File: config.mk
export PLATFORM = asap7
export DESIGN_NAME = char_gen_flat
export DESIGN_NICKNAME = d
export VERILOG_FILES = /design/src/rtl/char_pkg.sv /design/src/rtl/char_gen_if.sv /design/src/rtl/char_buf.sv /design/src/rtl/char_gen.sv /design/src/flat_wrapper.sv
export SDC_FILE = /design/constraint.sdc
export NUM_CORES = 1
export LEC_CHECK = 0
export ABC_AREA = 1
export BUFFER_PORTS_ARGS = -buffer_cell BUFx2_ASAP7_75t_R
export CAP_MARGIN = 15
export CORE_MARGIN = 2
export CORE_UTILIZATION = 55
export CORNER = BC
export CTS_CLUSTER_DIAMETER = 40
export CTS_CLUSTER_SIZE = 40
export DETAILED_ROUTE_END_ITERATION = 7
export PLACE_DENSITY_LB_ADDON = 0.15
export REMOVE_ABC_BUFFERS = 1
export SETUP_SLACK_MARGIN = 5.0
export SYNTH_ARGS = -nofsm -noshare
export SYNTH_HDL_FRONTEND = slang
export SYNTH_SLANG_ARGS = --single-unit
File: constraint.sdc
# times in ps, capacitances in fF
create_clock -name clk -period 190 [get_ports clk]
set_input_delay 38 -clock clk [delete_from_list [all_inputs] [get_ports clk]]
set_output_delay 38 -clock clk [all_outputs]
set_load 2 [all_outputs]
File: src/rtl/char_pkg.sv
// Shared definitions for the character generator.
//   DefWidth / DefDepth : default character width and buffer depth
//   state_e             : FSM state encoding (idle, sending, done)
package char_pkg;

   localparam int unsigned DefWidth = 8;
   localparam int unsigned DefDepth = 8;

   typedef enum logic [1:0] {
      StIdle = 2'd0,
      StSend = 2'd1,
      StDone = 2'd2
   } state_e;

endpackage

File: src/rtl/char_gen_if.sv
// Bus bundle between a character source/sink and char_gen.
//   wr_en, wr_char     : load one character into the buffer
//   start              : begin emitting the buffered string
//   out_ready          : sink accepts out_char this cycle
//   out_valid/out_char : emitted character and its qualifier
//   out_last           : current character is the final one
//   busy, full, count  : status (FSM not idle, buffer full, characters loaded)
// master: the side that drives loads/start/ready; slave: char_gen itself.
interface char_gen_if #(
   parameter int unsigned WIDTH = char_pkg::DefWidth,
   parameter int unsigned DEPTH = char_pkg::DefDepth
) ();

   localparam int unsigned CW = $clog2(DEPTH) + 1;

   logic             wr_en;
   logic [WIDTH-1:0] wr_char;
   logic             start;
   logic             out_ready;
   logic             out_valid;
   logic [WIDTH-1:0] out_char;
   logic             out_last;
   logic             busy;
   logic             full;
   logic [CW-1:0]    count;

   modport master (
      output wr_en, wr_char, start, out_ready,
      input  out_valid, out_char, out_last, busy, full, count
   );

   modport slave (
      input  wr_en, wr_char, start, out_ready,
      output out_valid, out_char, out_last, busy, full, count
   );

endinterface

File: src/rtl/char_buf.sv
// DEPTH x WIDTH character store: one synchronous write port, one
// asynchronous read port. Contents are not reset.
//   clk_i   : clock
//   we_i    : write enable
//   waddr_i : write index
//   wdata_i : write character
//   raddr_i : read index
//   rdata_o : character at raddr_i (combinational)
module char_buf #(
   parameter int unsigned WIDTH = char_pkg::DefWidth,
   parameter int unsigned DEPTH = char_pkg::DefDepth,
   localparam int unsigned AW   = $clog2(DEPTH)
) (
   input  logic             clk_i,
   input  logic             we_i,
   input  logic [AW-1:0]    waddr_i,
   input  logic [WIDTH-1:0] wdata_i,
   input  logic [AW-1:0]    raddr_i,
   output logic [WIDTH-1:0] rdata_o
);

   logic [WIDTH-1:0] mem_q [DEPTH];

   always_ff @(posedge clk_i) begin
      if (we_i) begin
         mem_q[waddr_i] <= wdata_i;
      end
   end

   assign rdata_o = mem_q[raddr_i];

endmodule

File: src/rtl/char_gen.sv
// Character string generator: characters are loaded into a buffer while idle,
// then a start pulse streams them out with a valid/ready handshake, flagging
// the final character. One idle-recovery (done) cycle follows each string.
//   clk   : rising-edge clock
//   reset : synchronous active-high reset
//   bus   : char_gen_if slave (loads, start, output stream, status)
module char_gen #(
   parameter int unsigned WIDTH = char_pkg::DefWidth,
   parameter int unsigned DEPTH = char_pkg::DefDepth
) (
   input logic       clk,
   input logic       reset,
   char_gen_if.slave bus
);

   import char_pkg::*;

   localparam int unsigned AW = $clog2(DEPTH);
   localparam int unsigned CW = AW + 1;
   localparam logic [CW-1:0] FullCount = CW'(DEPTH);

   state_e           state_q;
   logic [CW-1:0]    count_q;
   logic [AW-1:0]    rd_idx_q;

   logic             full;
   logic             wr_ok;
   logic             sending;
   logic             last;
   logic [WIDTH-1:0] rd_char;

   assign full    = (count_q == FullCount);
   assign wr_ok   = (state_q == StIdle) && bus.wr_en && !full;
   assign sending = (state_q == StSend);
   // count_q >= 1 whenever sending, so count_q - 1 cannot underflow here
   assign last    = sending && ({1'b0, rd_idx_q} == (count_q - 1'b1));

   char_buf #(
      .WIDTH (WIDTH),
      .DEPTH (DEPTH)
   ) u_buf (
      .clk_i   (clk),
      .we_i    (wr_ok),
      .waddr_i (count_q[AW-1:0]),
      .wdata_i (bus.wr_char),
      .raddr_i (rd_idx_q),
      .rdata_o (rd_char)
   );

   always_ff @(posedge clk) begin
      if (reset) begin
         state_q  <= StIdle;
         count_q  <= '0;
         rd_idx_q <= '0;
      end else begin
         unique case (state_q)
            StIdle: begin
               if (wr_ok) begin
                  count_q <= count_q + 1'b1;
               end
               // Decision uses the pre-write count; a same-cycle write still
               // joins the string because count_q is updated alongside.
               if (bus.start && (count_q != '0)) begin
                  state_q  <= StSend;
                  rd_idx_q <= '0;
               end
            end
            StSend: begin
               if (bus.out_ready) begin
                  if (last) begin
                     state_q <= StDone;
                  end else begin
                     rd_idx_q <= rd_idx_q + 1'b1;
                  end
               end
            end
            StDone: begin
               state_q  <= StIdle;
               count_q  <= '0;
               rd_idx_q <= '0;
            end
            default: begin
               state_q <= StIdle;
            end
         endcase
      end
   end

   assign bus.out_valid = sending;
   assign bus.out_char  = rd_char;
   assign bus.out_last  = last;
   assign bus.busy      = (state_q != StIdle);
   assign bus.full      = full;
   assign bus.count     = count_q;

endmodule

File: src/flat_wrapper.sv
// flat-port wrapper written by rule: the top's interface ports become plain ports
module char_gen_flat import char_pkg::*;
#(
   parameter int unsigned WIDTH = char_pkg::DefWidth,
   parameter int unsigned DEPTH = char_pkg::DefDepth
)
  (clk, reset, bus_wr_en, bus_wr_char, bus_start, bus_out_ready, bus_out_valid, bus_out_char, bus_out_last, bus_busy, bus_full, bus_count);
  char_gen_if #(.WIDTH(WIDTH), .DEPTH(DEPTH)) bus_i ();
  input logic clk;
  input logic reset;
  input wire logic [$bits(bus_i.wr_en)-1:0] bus_wr_en;
  input wire logic [$bits(bus_i.wr_char)-1:0] bus_wr_char;
  input wire logic [$bits(bus_i.start)-1:0] bus_start;
  input wire logic [$bits(bus_i.out_ready)-1:0] bus_out_ready;
  output wire logic [$bits(bus_i.out_valid)-1:0] bus_out_valid;
  output wire logic [$bits(bus_i.out_char)-1:0] bus_out_char;
  output wire logic [$bits(bus_i.out_last)-1:0] bus_out_last;
  output wire logic [$bits(bus_i.busy)-1:0] bus_busy;
  output wire logic [$bits(bus_i.full)-1:0] bus_full;
  output wire logic [$bits(bus_i.count)-1:0] bus_count;
  assign bus_i.wr_en = bus_wr_en;
  assign bus_i.wr_char = bus_wr_char;
  assign bus_i.start = bus_start;
  assign bus_i.out_ready = bus_out_ready;
  assign bus_out_valid = bus_i.out_valid;
  assign bus_out_char = bus_i.out_char;
  assign bus_out_last = bus_i.out_last;
  assign bus_busy = bus_i.busy;
  assign bus_full = bus_i.full;
  assign bus_count = bus_i.count;
  char_gen #(.WIDTH(WIDTH), .DEPTH(DEPTH)) u_core (.clk(clk), .reset(reset), .bus(bus_i));
endmodule
Yosys cells after proc, flatten, opt, wreduce, memory -nomap -nowiden
Memories as Yosys holds them, arrays and structs flattened. A register that Yosys moved wholly into a read port is not among the register bits.
Cells that the tools add are included.
{"block": "totals", "ff_bits": 9, "ram_bits": 64, "inputBits": 13, "output_inout_bits": 16, "n_memories": 1}
{"name": "u_core.u_buf.mem_q", "words": 8, "width": 8, "read_ports": 1, "rd_clocked_by_memory_dff": 1, "wr": 1, "line_no": "char_buf.sv:22", "source": "logic [WIDTH-1:0] mem_q [DEPTH];"}
{"block": "op_classes", "add_sub_neg": 3, "eq_ne": 9, "mux": 14, "n_reduce_logical": 13}
{"op": "3-bit two-way mux", "n": 5}
{"op": "2-bit != test (second input constant)", "n": 5}
{"op": "3-bit one-hot mux with 3 select lines", "n": 1}
{"op": "4-bit one-hot mux with 2 select lines", "n": 1}
{"op": "2-bit two-way mux", "n": 3}
{"op": "4-bit by 1-bit adder with 4-bit output (second input constant)", "n": 1}
{"op": "3-bit by 4-bit equality test with 1-bit output", "n": 1}
{"op": "4-bit equality test (second input constant)", "n": 1}
{"op": "1-bit logical AND", "n": 4}
{"op": "4-bit two-way mux", "n": 1}
{"op": "2-bit one-hot mux with 2 select lines", "n": 1}
{"op": "4-bit AND reduction", "n": 1}
{"op": "2-bit nonzero test", "n": 2}
{"op": "4-bit nonzero test", "n": 1}
{"op": "4-bit by 1-bit subtractor with 4-bit output (second input constant)", "n": 1}
{"op": "3-bit by 1-bit adder with 3-bit output (second input constant)", "n": 1}
{"op": "3-bit AND reduction", "n": 1}
{"op": "3-bit nonzero test", "n": 1}
{"op": "2-bit by 1-bit equality test with 1-bit output (second input constant)", "n": 1}
{"op": "2-bit equality test (second input constant)", "n": 1}
{"op": "2-bit logical NOT", "n": 1}
{"op": "1-bit two-way mux", "n": 2}
{"op": "2-bit AND reduction", "n": 1}
{"op": "1-bit logical NOT", "n": 1}

Depth between registers and ports, before layout
Gate-level depths: netlist (run 1).
{"block": "logic_depth", "word_depth": 8, "ltp_mapped": 9, "depth_no_buf": 9}

Cells and area by module
Synthesis (run 1) repeated with hierarchy kept, for this count alone.
{"block": "hier_totals", "cells_unflattened": 493, "hier_area_um2": 60.988}
{"module": "char_buf", "instances": 1, "cells_per_inst": 397, "area_each_um2": 48.872, "seq_area_each_um2": 18.662}
{"module": "char_gen", "instances": 1, "cells_per_inst": 96, "area_each_um2": 12.116, "seq_area_each_um2": 2.624}

Worst setup path after synthesis (run 1)
No wires, ideal clock.
{"block": "synth_path", "kind": "reg-to-output", "from": "register with a tool-made name", "to": "output bus_out_char[5]", "arrival_ps": 155.5, "t_required_ps": 152.0, "path_slack_ps": -3.5, "path_stages_with_launch": 8, "path_buffers": 2, "path_cell_list": "DFFHQNx1 -> BUFx2 -> INVx1 -> BUFx2 -> AO21x1 -> AO21x1 -> AO21x1 -> NAND2x1"}
{"element": "end, declared", "line_no": "flat_wrapper.sv:16", "source": "output wire logic [$bits(bus_i.out_char)-1:0] bus_out_char;"}

Worst setup path in the final report (run 1)
{"block": "layout_path", "from": "register u_core.count_q[2] (netlist: u_core.bus.count[2])", "to": "output bus_out_last"}
{"block": "layout_via", "elab_chain_len": 3}
{"element": "start, declared", "line_no": "char_gen.sv:23", "source": "logic [CW-1:0] count_q;"}
{"element": "start signal, assigned", "line_no": "char_gen.sv:59", "source": "count_q <= count_q + 1'b1;"}
{"element": "4-bit by 1-bit subtractor with 4-bit output", "line_no": "char_gen.sv:36", "source": "assign last = sending && ({1'b0, rd_idx_q} == (count_q - 1'b1));"}
{"element": "3-bit by 4-bit equality test with 1-bit output", "line_no": "char_gen.sv:36"}
{"element": "1-bit logical AND", "line_no": "char_gen.sv:36"}
{"element": "end, declared", "line_no": "flat_wrapper.sv:17", "source": "output wire logic [$bits(bus_i.out_last)-1:0] bus_out_last;"}
No other way between the ends.

==> qor.csv, run 1 <==
metric,value,unit
drive_gt1_share,39.7,%
seq_power_share,44.2,%
worstMarginPinSlew,62.1,ps
grt.total_usage,8.33,%
std_cell_rows,37,
drt_iter0_drc,56,
setup_ws,-57.3,ps
grt_max_degree,17,
wl_m3,701,um
vdd_drop_max,10.7,mV
endpoint_kind,primary output,
swShare,27.7,%
grt_pass1_vias,4200,
io_buffer_count,28,
clock_power_share,29.0,%
syn_avg_cell_area,0.125,sq um
num_io_pins,29,
pwr_density_cell,25600,nW/um^2
power,1.93,mW
hp-class,in -> reg,
routedWlPerCell,2.21,um
n_fill_cell,498,
drt-m2-wl,486,um
endpoint,bus_out_last,
final_nets,575,
synthToLayoutAreaGrowth,28.7,%
setup_viol,80,
post-route-util,73.5,%
via_per_inst,6.92,
placedInstanceArea,65.2,sq um
p_leak,58.5,nW
m4_length,187,um
fp.dieH,14.3,um
postSynthCellCount,467,
maxSlewHeadroom,80.6,%
worstPathMaxFanout,3,
core_area,102,sq um
grt_overflow_total,0,
finalSetupTns,-1982,ps
min_period,247,ps
gp_congestion,0.576,
cell_internal_pwr,1.39,mW
cts_made_buffers,9,
register_area,22.2,sq um
final_area,75.4,sq um
synth_area,58.6,sq um
dr.pass1.iters,4,
dpl.hpwl,837,um
fin_crit_sh,130,%
critPathLaunch,u_core.bus.count[2]$_SDFFE_PP0P_,
fmax,4040,MHz
outcome,"finished, violations left",
ys_seq_area_share,37.8,%
path_class,reg -> out,
vias,4438,
clkLatencyLatePin,49,ps
finClkSkew,4.28,ps
drc,0,
start_kind,register,
r2r_slack,-31,ps
root_buffer,BUFx2,
dieArea,205,sq um
reg2reg_depth,11,
wl,1420,um
antenna_cells,0,
maxCapViolations,0,
grt_setup_unrepaired,yes,
r2r-start,u_core.bus.count[2]$_SDFFE_PP0P_,
ys_ff_latch,76,
combPwrFrac,26.8,%
grt_pass1_wl,2190,um
die_x,14.3,um
clockBufferDepth,2,
violations,setup timing,
switchingPower,0.534,mW
place_ws,-6.74,ps
ant_nets,0,
clkSlewWorstSetupHoldPaths,30,ps
cts_tree,built,
synth.distinct_cells,23,
hold_violations,0,
finalMaxSlewViolations,0,
cp.required,152,ps
multi_input_area,34.2,sq um
start_util,57.1,%
worstPathArrival,209,ps
clock_sinks,76,
yosysWarnings,1,
r2r_end,u_core.u_buf.mem_q[0][7]$_DFFE_PP_,
htree_levels,3,
[cell usage after synthesis]
library cell	number	area, sq um
AO21x1	106	9.27
DFFHQNx1	76	22.2
NAND2x1	53	4.64
OA21x2	45	4.59
NOR2x1	44	3.85
INVx1	30	1.31
AND3x1	27	2.36
BUFx2	17	1.24
NAND3x1	16	2.57
AOI21x1	10	1.17
AND2x2	7	0.612
BUFx3	7	0.612
OAI21x1	7	0.816
XOR2x2	7	1.12
BUFx6f	3	0.437
AND2x4	2	0.292
INVx2	2	0.117
NAND2x2	2	0.292
NAND3x2	2	0.583
BUFx4f	1	0.117
INVx4	1	0.0875
NOR2x2	1	0.146
XNOR2x2	1	0.160
[per-layer routing]
layer,track usage [%],up-vias,part of all wire [%]
M7,0,-,0
M6,0,0,0
M5,1.94,0,2.8
M4,3.14,29,13
M3,16.9,334,50
M2,18.3,2330,34
M1,-,1745,-
[power groups by stage]
stage          registers (mW)  logic [mW]  clock network (mW)
3_5_place_dp            0.867       0.436                   0
4_1_cts                 0.844       0.484               0.558
5_1_grt                 0.858       0.538               0.575
6_report                0.853       0.516               0.559
2_1_floorplan           0.860       0.335                   0
3_3_place_gp            0.867       0.431                   0
[repair_timing]
action,in CTS,in global routing
gates cloned,7,1
hold endpoints to repair,2,0
hold buffers,2,0
pin swaps,14,52
setup buffers,19,11
setup endpoints to repair,79,88
resized for setup,72,38
[worst max-delay path, cell delays in order, from the launching register on]
cell and delay, ps:
DFFHQNx2 51, BUFx6f 17, NAND3x2 11, XOR2x2 28
NOR2x1 12, NAND2x1 14, INVx1 10, BUFx3 16
[stage by stage]
step / hold WS [ps] / instances
after floorplan: 32.7 / 439
after global placement: 42.3 / 586
after detailed placement: 42.9 / 586
after CTS: 7.46 / 630
after global routing: 5.51 / 641
final: 9.14 / 641
[cell type report]
cell class / instances / area share, %
inverter: 33 / 2.32
multi-input combinational: 332 / 45.4
sequential: 76 / 29.4
timing repair buffer: 110 / 16.7
clock inverter: 2 / 0.193
tap: 74 / 2.86
clock buffer: 14 / 3.08
[how the worst min path moves through the flow]
stage	start	endpoint	slack [ps]	cells after the start
floorplan	reset	u_core.state_q[0]$_SDFFE_PP0P_	33	1
global placement	u_core.u_buf.mem_q[6][0]$_DFFE_PP_	u_core.u_buf.mem_q[6][0]$_DFFE_PP_	42	2
detailed placement	u_core.u_buf.mem_q[2][5]$_DFFE_PP_	u_core.u_buf.mem_q[2][5]$_DFFE_PP_	43	2
CTS	bus_out_ready	u_core.state_q[1]$_SDFFE_PP0P_	7	3
global route	bus_wr_char[3]	u_core.u_buf.mem_q[3][3]$_DFFE_PP_	6	2
finish	bus_wr_char[4]	u_core.u_buf.mem_q[0][4]$_DFFE_PP_	9	2
[cell usage in the layout (no fill, tap or decap), types with 15 or more instances in the layout]
cell	synthesis	routed
INVx1	30	26
AO21x1	106	106
DFFHQNx1	76	74
BUFx2	17	25
NOR2x1	44	36
NAND2x1	53	41
BUFx3	7	51
AND3x1	27	27
NAND3x1	16	15
BUFx6f	3	37
OA21x2	45	45
[state kept, by name (all words and copies together) (netlist names), named ones only]
name                cells
u_core.rd_idx_q         3
u_core.state_q          2
u_core.u_buf.mem_q     64
u_core.bus.count        4
[kinds of logic (layout without fill, tap and decap cells)]
logic type      Yosys count  in the layout  share of synthesized area [%]
compound gates          168            168                           27.1
xor+xnor                  8              8                           2.19
buf+inv                  61            159                           6.70
flops                    76             76                           37.8
simple gates            154            156                           26.2
(Power assumes the default switching activity.)
==> inputs of run 2 (changes only) <==
- GPL_TIMING_DRIVEN: not set -> 0
==> run 2 against run 1 <==
The run still ends with setup timing unresolved. Register-to-register slack gained 4 ps. Total power shrank 6.0%. Die area unchanged. Largest cell class unchanged. Largest power group unchanged. Via count up 0.45%. Wire length up 4.1%. Setup slack worse by 7.9 ps. Utilization down 1.6 points. Sequential power shrank 0.7%.
==> qor.csv, run 2 (synthesis gave the netlist of run 1 again) <==
metric,value,unit,change
grt_max_degree,18,,+1
std_cell_rows,37,,unchanged
routedWlPerCell,2.35,um,+6.4%
pwr_density_cell,24600,nW/um^2,-3.9%
synthToLayoutAreaGrowth,26.0,%,
cts_made_buffers,9,,unchanged
post-place-cells,541,,-7.7%
root_buffer,BUFx2,,
clock_sinks,76,,unchanged
core_area,102,sq um,unchanged
violations,setup timing,,
min_period,255,ps,+7.91 ps
antenna_cells,0,,unchanged
hold_violations,0,,unchanged
layout_common_cells,"AO21x1 (105), DFFHQNx1 (70), OA21x2 (45)",,
place_ws,-184,ps,-177 ps
largest_reg_flops,64,,unchanged
grt_setup_unrepaired,yes,,
outcome,"finished, violations left",,
start_kind,register,,
drt_iter0_drc,164,,+190%
vias,4458,,+0.45%
worstPathMaxFanout,16,,+13
grt_overflow_total,0,,unchanged
ant_nets,0,,unchanged
final_area,73.8,sq um,-2.1%
endpoint_kind,primary output,,
hp-class,in -> reg,,
clkSlewWorstSetupHoldPaths,30,ps,about the same
finalSetupTns,-1903,ps,+79.1 ps
via_per_inst,7.11,,+2.7%
worstMarginPinSlew,70.2,ps,+8.12 ps
placedInstanceArea,60.3,sq um,-7.4%
cts_tree,built,,
dpl.hpwl,725,um,-13%
clockBufferDepth,2,,unchanged
fin_cells,627,,-2.2%
htree_levels,3,,unchanged
maxCapViolations,0,,unchanged
regMostFlops,u_core.u_buf.mem_q,,
vdd_drop_max,10.4,mV,-2.5%
p_leak,55.3,nW,-5.4%
whs,8.26,ps,-0.882 ps
reg2reg_depth,9,,-2
grt_pass1_vias,3992,,-5.0%
grt_pass1_wl,2120,um,-3.4%
r2r-start,u_core.bus.count[0]$_SDFFE_PP0P_,,
cp.required,152,ps,about the same
setup_ws,-65.2,ps,-7.91 ps
finalMaxSlewViolations,0,,unchanged
n_fill_cell,508,,+2.0%
fp.dieH,14.3,um,unchanged
post-route-util,72.0,%,-1.6 points
final_common_cell,AO21x1,,
dieArea,205,sq um,unchanged
r2r_end,u_core.u_buf.mem_q[6][0]$_DFFE_PP_,,
power,1.81,mW,-6.0%
drive_gt1_share,41.0,%,+1.4 points
worstPathArrival,217,ps,+8 ps
endpoint,bus_out_char[3],,
io_buffer_count,28,,unchanged
dr.pass1.iters,4,,unchanged
start_util,57.1,%,unchanged
setup_viol,85,,+6.3%
maxSlewHeadroom,78.1,%,-2.5 points
grt.total_usage,8.08,%,-0.25 points
num_io_pins,29,,unchanged
die_x,14.3,um,unchanged
fin_crit_sh,134,%,+4.2 points
gp_congestion,0.556,,-3.4%
drc,0,,unchanged
fmax,3920,MHz,-3.1%
finClkSkew,4.60,ps,+0.315 ps
wl,1470,um,+4.1%
final_nets,561,,-2.4%
r2r_slack,-27,ps,+4 ps
clkLatencyLatePin,49,ps,about the same
path_class,reg -> out,,
## run 2: layer usage
metal	wire, um	global-route usage (%)	vias to the layer above
M3	748	16.5	276
M1	-	-	1715
M7	0	0	-
M6	0	0	0
M5	35	2.29	0
M4	168	2.29	41
M2	521	18.1	2426
## run 2: worst min-delay path by stage
stage                                                  start                                 end  slack [ps]  cells after the start
after floorplan                                        reset      u_core.state_q[0]$_SDFFE_PP0P_          33                      1
after global placement    u_core.u_buf.mem_q[6][4]$_DFFE_PP_  u_core.u_buf.mem_q[6][4]$_DFFE_PP_          42                      2
after detailed placement  u_core.u_buf.mem_q[2][5]$_DFFE_PP_  u_core.u_buf.mem_q[2][5]$_DFFE_PP_          43                      2
after CTS                                     bus_wr_char[5]  u_core.u_buf.mem_q[7][5]$_DFFE_PP_           9                      2
after global routing                          bus_wr_char[0]  u_core.u_buf.mem_q[2][0]$_DFFE_PP_           5                      3
final                                         bus_wr_char[3]  u_core.u_buf.mem_q[2][3]$_DFFE_PP_           8                      3
## run 2: what timing repair did
action,CTS,global route
hold buffers,2,0
setup buffers,40,20
pin swaps,42,78
gates cloned,10,2
resized for setup,75,45
setup endpoints to repair,92,91
endpoints found under the hold margin,2,0
## run 2: final cells by class
class / instances / area, sq um / share of cell area [%]
timing repair buffer: 89 / 9.39 / 12.7
inverter: 33 / 1.97 / 2.67
tap: 74 / 2.16 / 2.92
multi-input combinational: 336 / 35.8 / 48.5
timing repair inverter: 3 / 0.292 / 0.395
clock inverter: 1 / 0.0729 / 0.0988
sequential: 76 / 22.3 / 30.2
clock buffer: 15 / 1.87 / 2.53
## run 2: worst max-delay path: stages, from the launching register on
cell and delay [ps]:
DFFHQNx3 64, BUFx12f 20, BUFx6f 15, AO21x1 20
AO21x1 17, NAND2x1 8, BUFx3 14
## run 2: where the power goes
| part | internal [mW] | switching, mW |
|---|---|---|
| sequential | 0.776 | 0.0701 |
| clock | 0.239 | 0.221 |
| combinational | 0.279 | 0.227 |
==> inputs of run 3 (changes only) <==
- CORE_UTILIZATION: 55 -> 50
==> run 3 against run 2 <==
Non-clock buffer count decreased by 3. Via count rose by 2.1%. Global-route usage down 0.13 points. Worst hold slack got worse by 4.9 ps. Total power down 4.0%. Sequential power barely moved. The run still ends with setup timing unresolved. Critical path depth increased by 1. First-iteration DRC count decreased by 41%. Register-to-register slack got worse by 5 ps.
==> qor.csv, run 3 (synthesis gave the netlist of run 1 again) <==
metric,value,unit,change
register_area,22.3,sq um,unchanged
core_area,113,sq um,+10%
post-place-cells,545,,+0.74%
m4_length,202,um,+20%
io_buffer_count,28,,unchanged
dieArea,220,sq um,+7.2%
clock_power_share,21.7,%,-3.7 points
finalSetupTns,-2301,ps,-398 ps
grt_setup_unrepaired,yes,,
grt_overflow_total,0,,unchanged
start_util,51.7,%,-5.4 points
worstPathMaxFanout,8,,-8
reg2reg_depth,8,,-1
cts_tree,built,,
routedWlPerCell,2.47,um,+5.2%
drt-m2-wl,569,um,+9.2%
hp-class,in -> reg,,
endpoint_kind,primary output,,
cell_internal_pwr,1.22,mW,-5.4%
clkSlewWorstSetupHoldPaths,17,ps,-14 ps
grt_pass1_vias,4108,,+2.9%
holdPathStages,2,,-1
r2r_slack,-32,ps,-5 ps
place_ws,-183,ps,+0.257 ps
min_from,reset,,
path_class,reg -> out,,
via_per_inst,7.24,,+1.8%
cp.required,152,ps,about the same
regMostFlops,u_core.u_buf.mem_q,,
fp.dieH,14.8,um,+3.5%
drc,0,,unchanged
swShare,29.7,%,+1.1 points
vias,4553,,+2.1%
n_fill_cell,567,,+12%
maxCapViolations,0,,unchanged
final_nets,560,,-0.18%
violations,setup timing,,
r2r-start,u_core.bus.count[0]$_SDFFE_PP0P_,,
antenna_cells,0,,unchanged
start_kind,register,,
std_cell_rows,39,,+5.4%
dr.pass1.iters,3,,-1
fin_crit_sh,133,%,-1.3 points
hold_violations,0,,unchanged
cts_made_buffers,9,,unchanged
grt_pass1_wl,2210,um,+4.6%
finalMaxSlewViolations,0,,unchanged
final_area,73.6,sq um,-0.30%
whs,3.35,ps,-4.90 ps
root_buffer,BUFx4,,
die_x,14.8,um,+3.5%
cp_slowest_cell,DFFHQNx3,,
multi_input_area,35.5,sq um,-0.61%
finClkSkew,2.87,ps,-1.73 ps
p_leak,55.3,nW,about the same
pwr_density_cell,23700,nW/um^2,-3.7%
holdPathEnd,u_core.state_q[0]$_SDFFE_PP0P_,,
r2r_end,u_core.bus.count[3]$_SDFFE_PP0P_,,
setup_viol,85,,unchanged
htree_levels,3,,unchanged
routed.top_layer,M5,,
post-route-util,65.0,%,-7.0 points
setup_ws,-62.7,ps,+2.49 ps
gp_congestion,0.533,,-4.2%
placedInstanceArea,60.5,sq um,+0.19%
vdd_drop_max,9.77,mV,-6.1%
final_common_cell,AO21x1,,
worstPathArrival,215,ps,-2 ps
path_common_cell,AO21x1,,
power,1.74,mW,-4.0%
fin_cells,629,,+0.32%
max_stage_delay,58,ps,-6 ps
grt.total_usage,7.94,%,-0.13 points
grt_max_degree,18,,unchanged
largest_reg_flops,64,,unchanged
synthToLayoutAreaGrowth,25.6,%,
ant_nets,0,,unchanged
maxSlewHeadroom,78.7,%,+0.66 points
worstMarginPinSlew,68.1,ps,-2.10 ps
drt_iter0_drc,97,,-41%
clock_sinks,76,,unchanged
clockBufferDepth,2,,unchanged
dpl.hpwl,726,um,+0.19%
seq_power_share,48.7,%,+2.0 points
clkLatencyLatePin,48,ps,-2 ps
outcome,"finished, violations left",,
combPwrFrac,29.5,%,+1.6 points
path_cells,BUFx6f > INVx8 > AO21x1 > AO21x1 > AO21x1 > NAND2x1 > BUFx3,,
wl,1560,um,+5.5%
layout_common_cells,"AO21x1 (106), DFFHQNx1 (70), NAND2x1 (46)",,
min_period,253,ps,-2.49 ps
switchingPower,0.516,mW,-0.48%
drive_gt1_share,39.9,%,-1.1 points
num_io_pins,29,,unchanged
fmax,3960,MHz,+0.99%
wl_m3,735,um,-1.7%
[run 3: changes by cell type in the layout (fill, tap and decap cells not counted), moves of 5 or more]
cell     before  now
NAND3x1       8   14
BUFx3        42   37
NOR2x2        8   14
NAND2x1      39   46
NAND2x2      16    9
BUFx2        26   17
NOR2x1       38   31
BUFx4         0    9
[run 3: routing by layer]
| layer | vias up | global-route usage [%] |
|---|---|---|
| M1 | 1718 | - |
| M2 | 2459 | 18.7 |
| M3 | 337 | 15.1 |
| M4 | 39 | 2.20 |
| M5 | 0 | 2.80 |
| M6 | 0 | 0 |
| M7 | - | 0 |
[run 3: what timing repair did]
action | in CTS | in global routing
gates resized for setup | 90 | 47
endpoints found under the hold margin | 1 | 0
setup buffers | 38 | 19
cloned | 13 | 2
pin swaps | 33 | 49
hold buffers | 1 | 0
endpoints found under the setup margin | 91 | 89
[run 3: power groups by stage]
| stage | Sequential [mW] | Clock, mW | Combinational [mW] |
|---|---|---|---|
| 6_report | 0.848 | 0.378 | 0.514 |
| 5_1_grt | 0.853 | 0.395 | 0.534 |
| 4_1_cts | 0.842 | 0.376 | 0.473 |
| 3_5_place_dp | 0.869 | 0 | 0.395 |
| 3_3_place_gp | 0.867 | 0 | 0.391 |
| 2_1_floorplan | 0.860 | 0 | 0.335 |
[run 3: cell type report]
| class | instances | share of cell area, % |
|---|---|---|
| multi-input combinational | 337 | 48.3 |
| clock inverter | 1 | 0.0991 |
| tap | 78 | 3.09 |
| timing repair buffer | 86 | 13.0 |
| inverter | 33 | 2.79 |
| timing repair inverter | 4 | 0.476 |
| sequential | 76 | 30.3 |
| clock buffer | 14 | 1.92 |
[run 3: worst max path at each step]
stage	end	slack (ps)	cells past startpoint
floorplan	register	-127	7
global placement	bus_out_char[3]	-185	6
detailed placement	bus_out_char[0]	-183	6
CTS	bus_out_char[1]	-60	7
global route	bus_out_last	-69	7
finish	bus_out_char[3]	-63	7
[run 3: critical path, delay by kind of cell (launching register included)]
family                 cells  cell delay, ps
buffers and inverters      3              44
flip-flops                 1              58
AO/OA/AOI/OAI              3              48
AND/OR/NAND/NOR            1              12
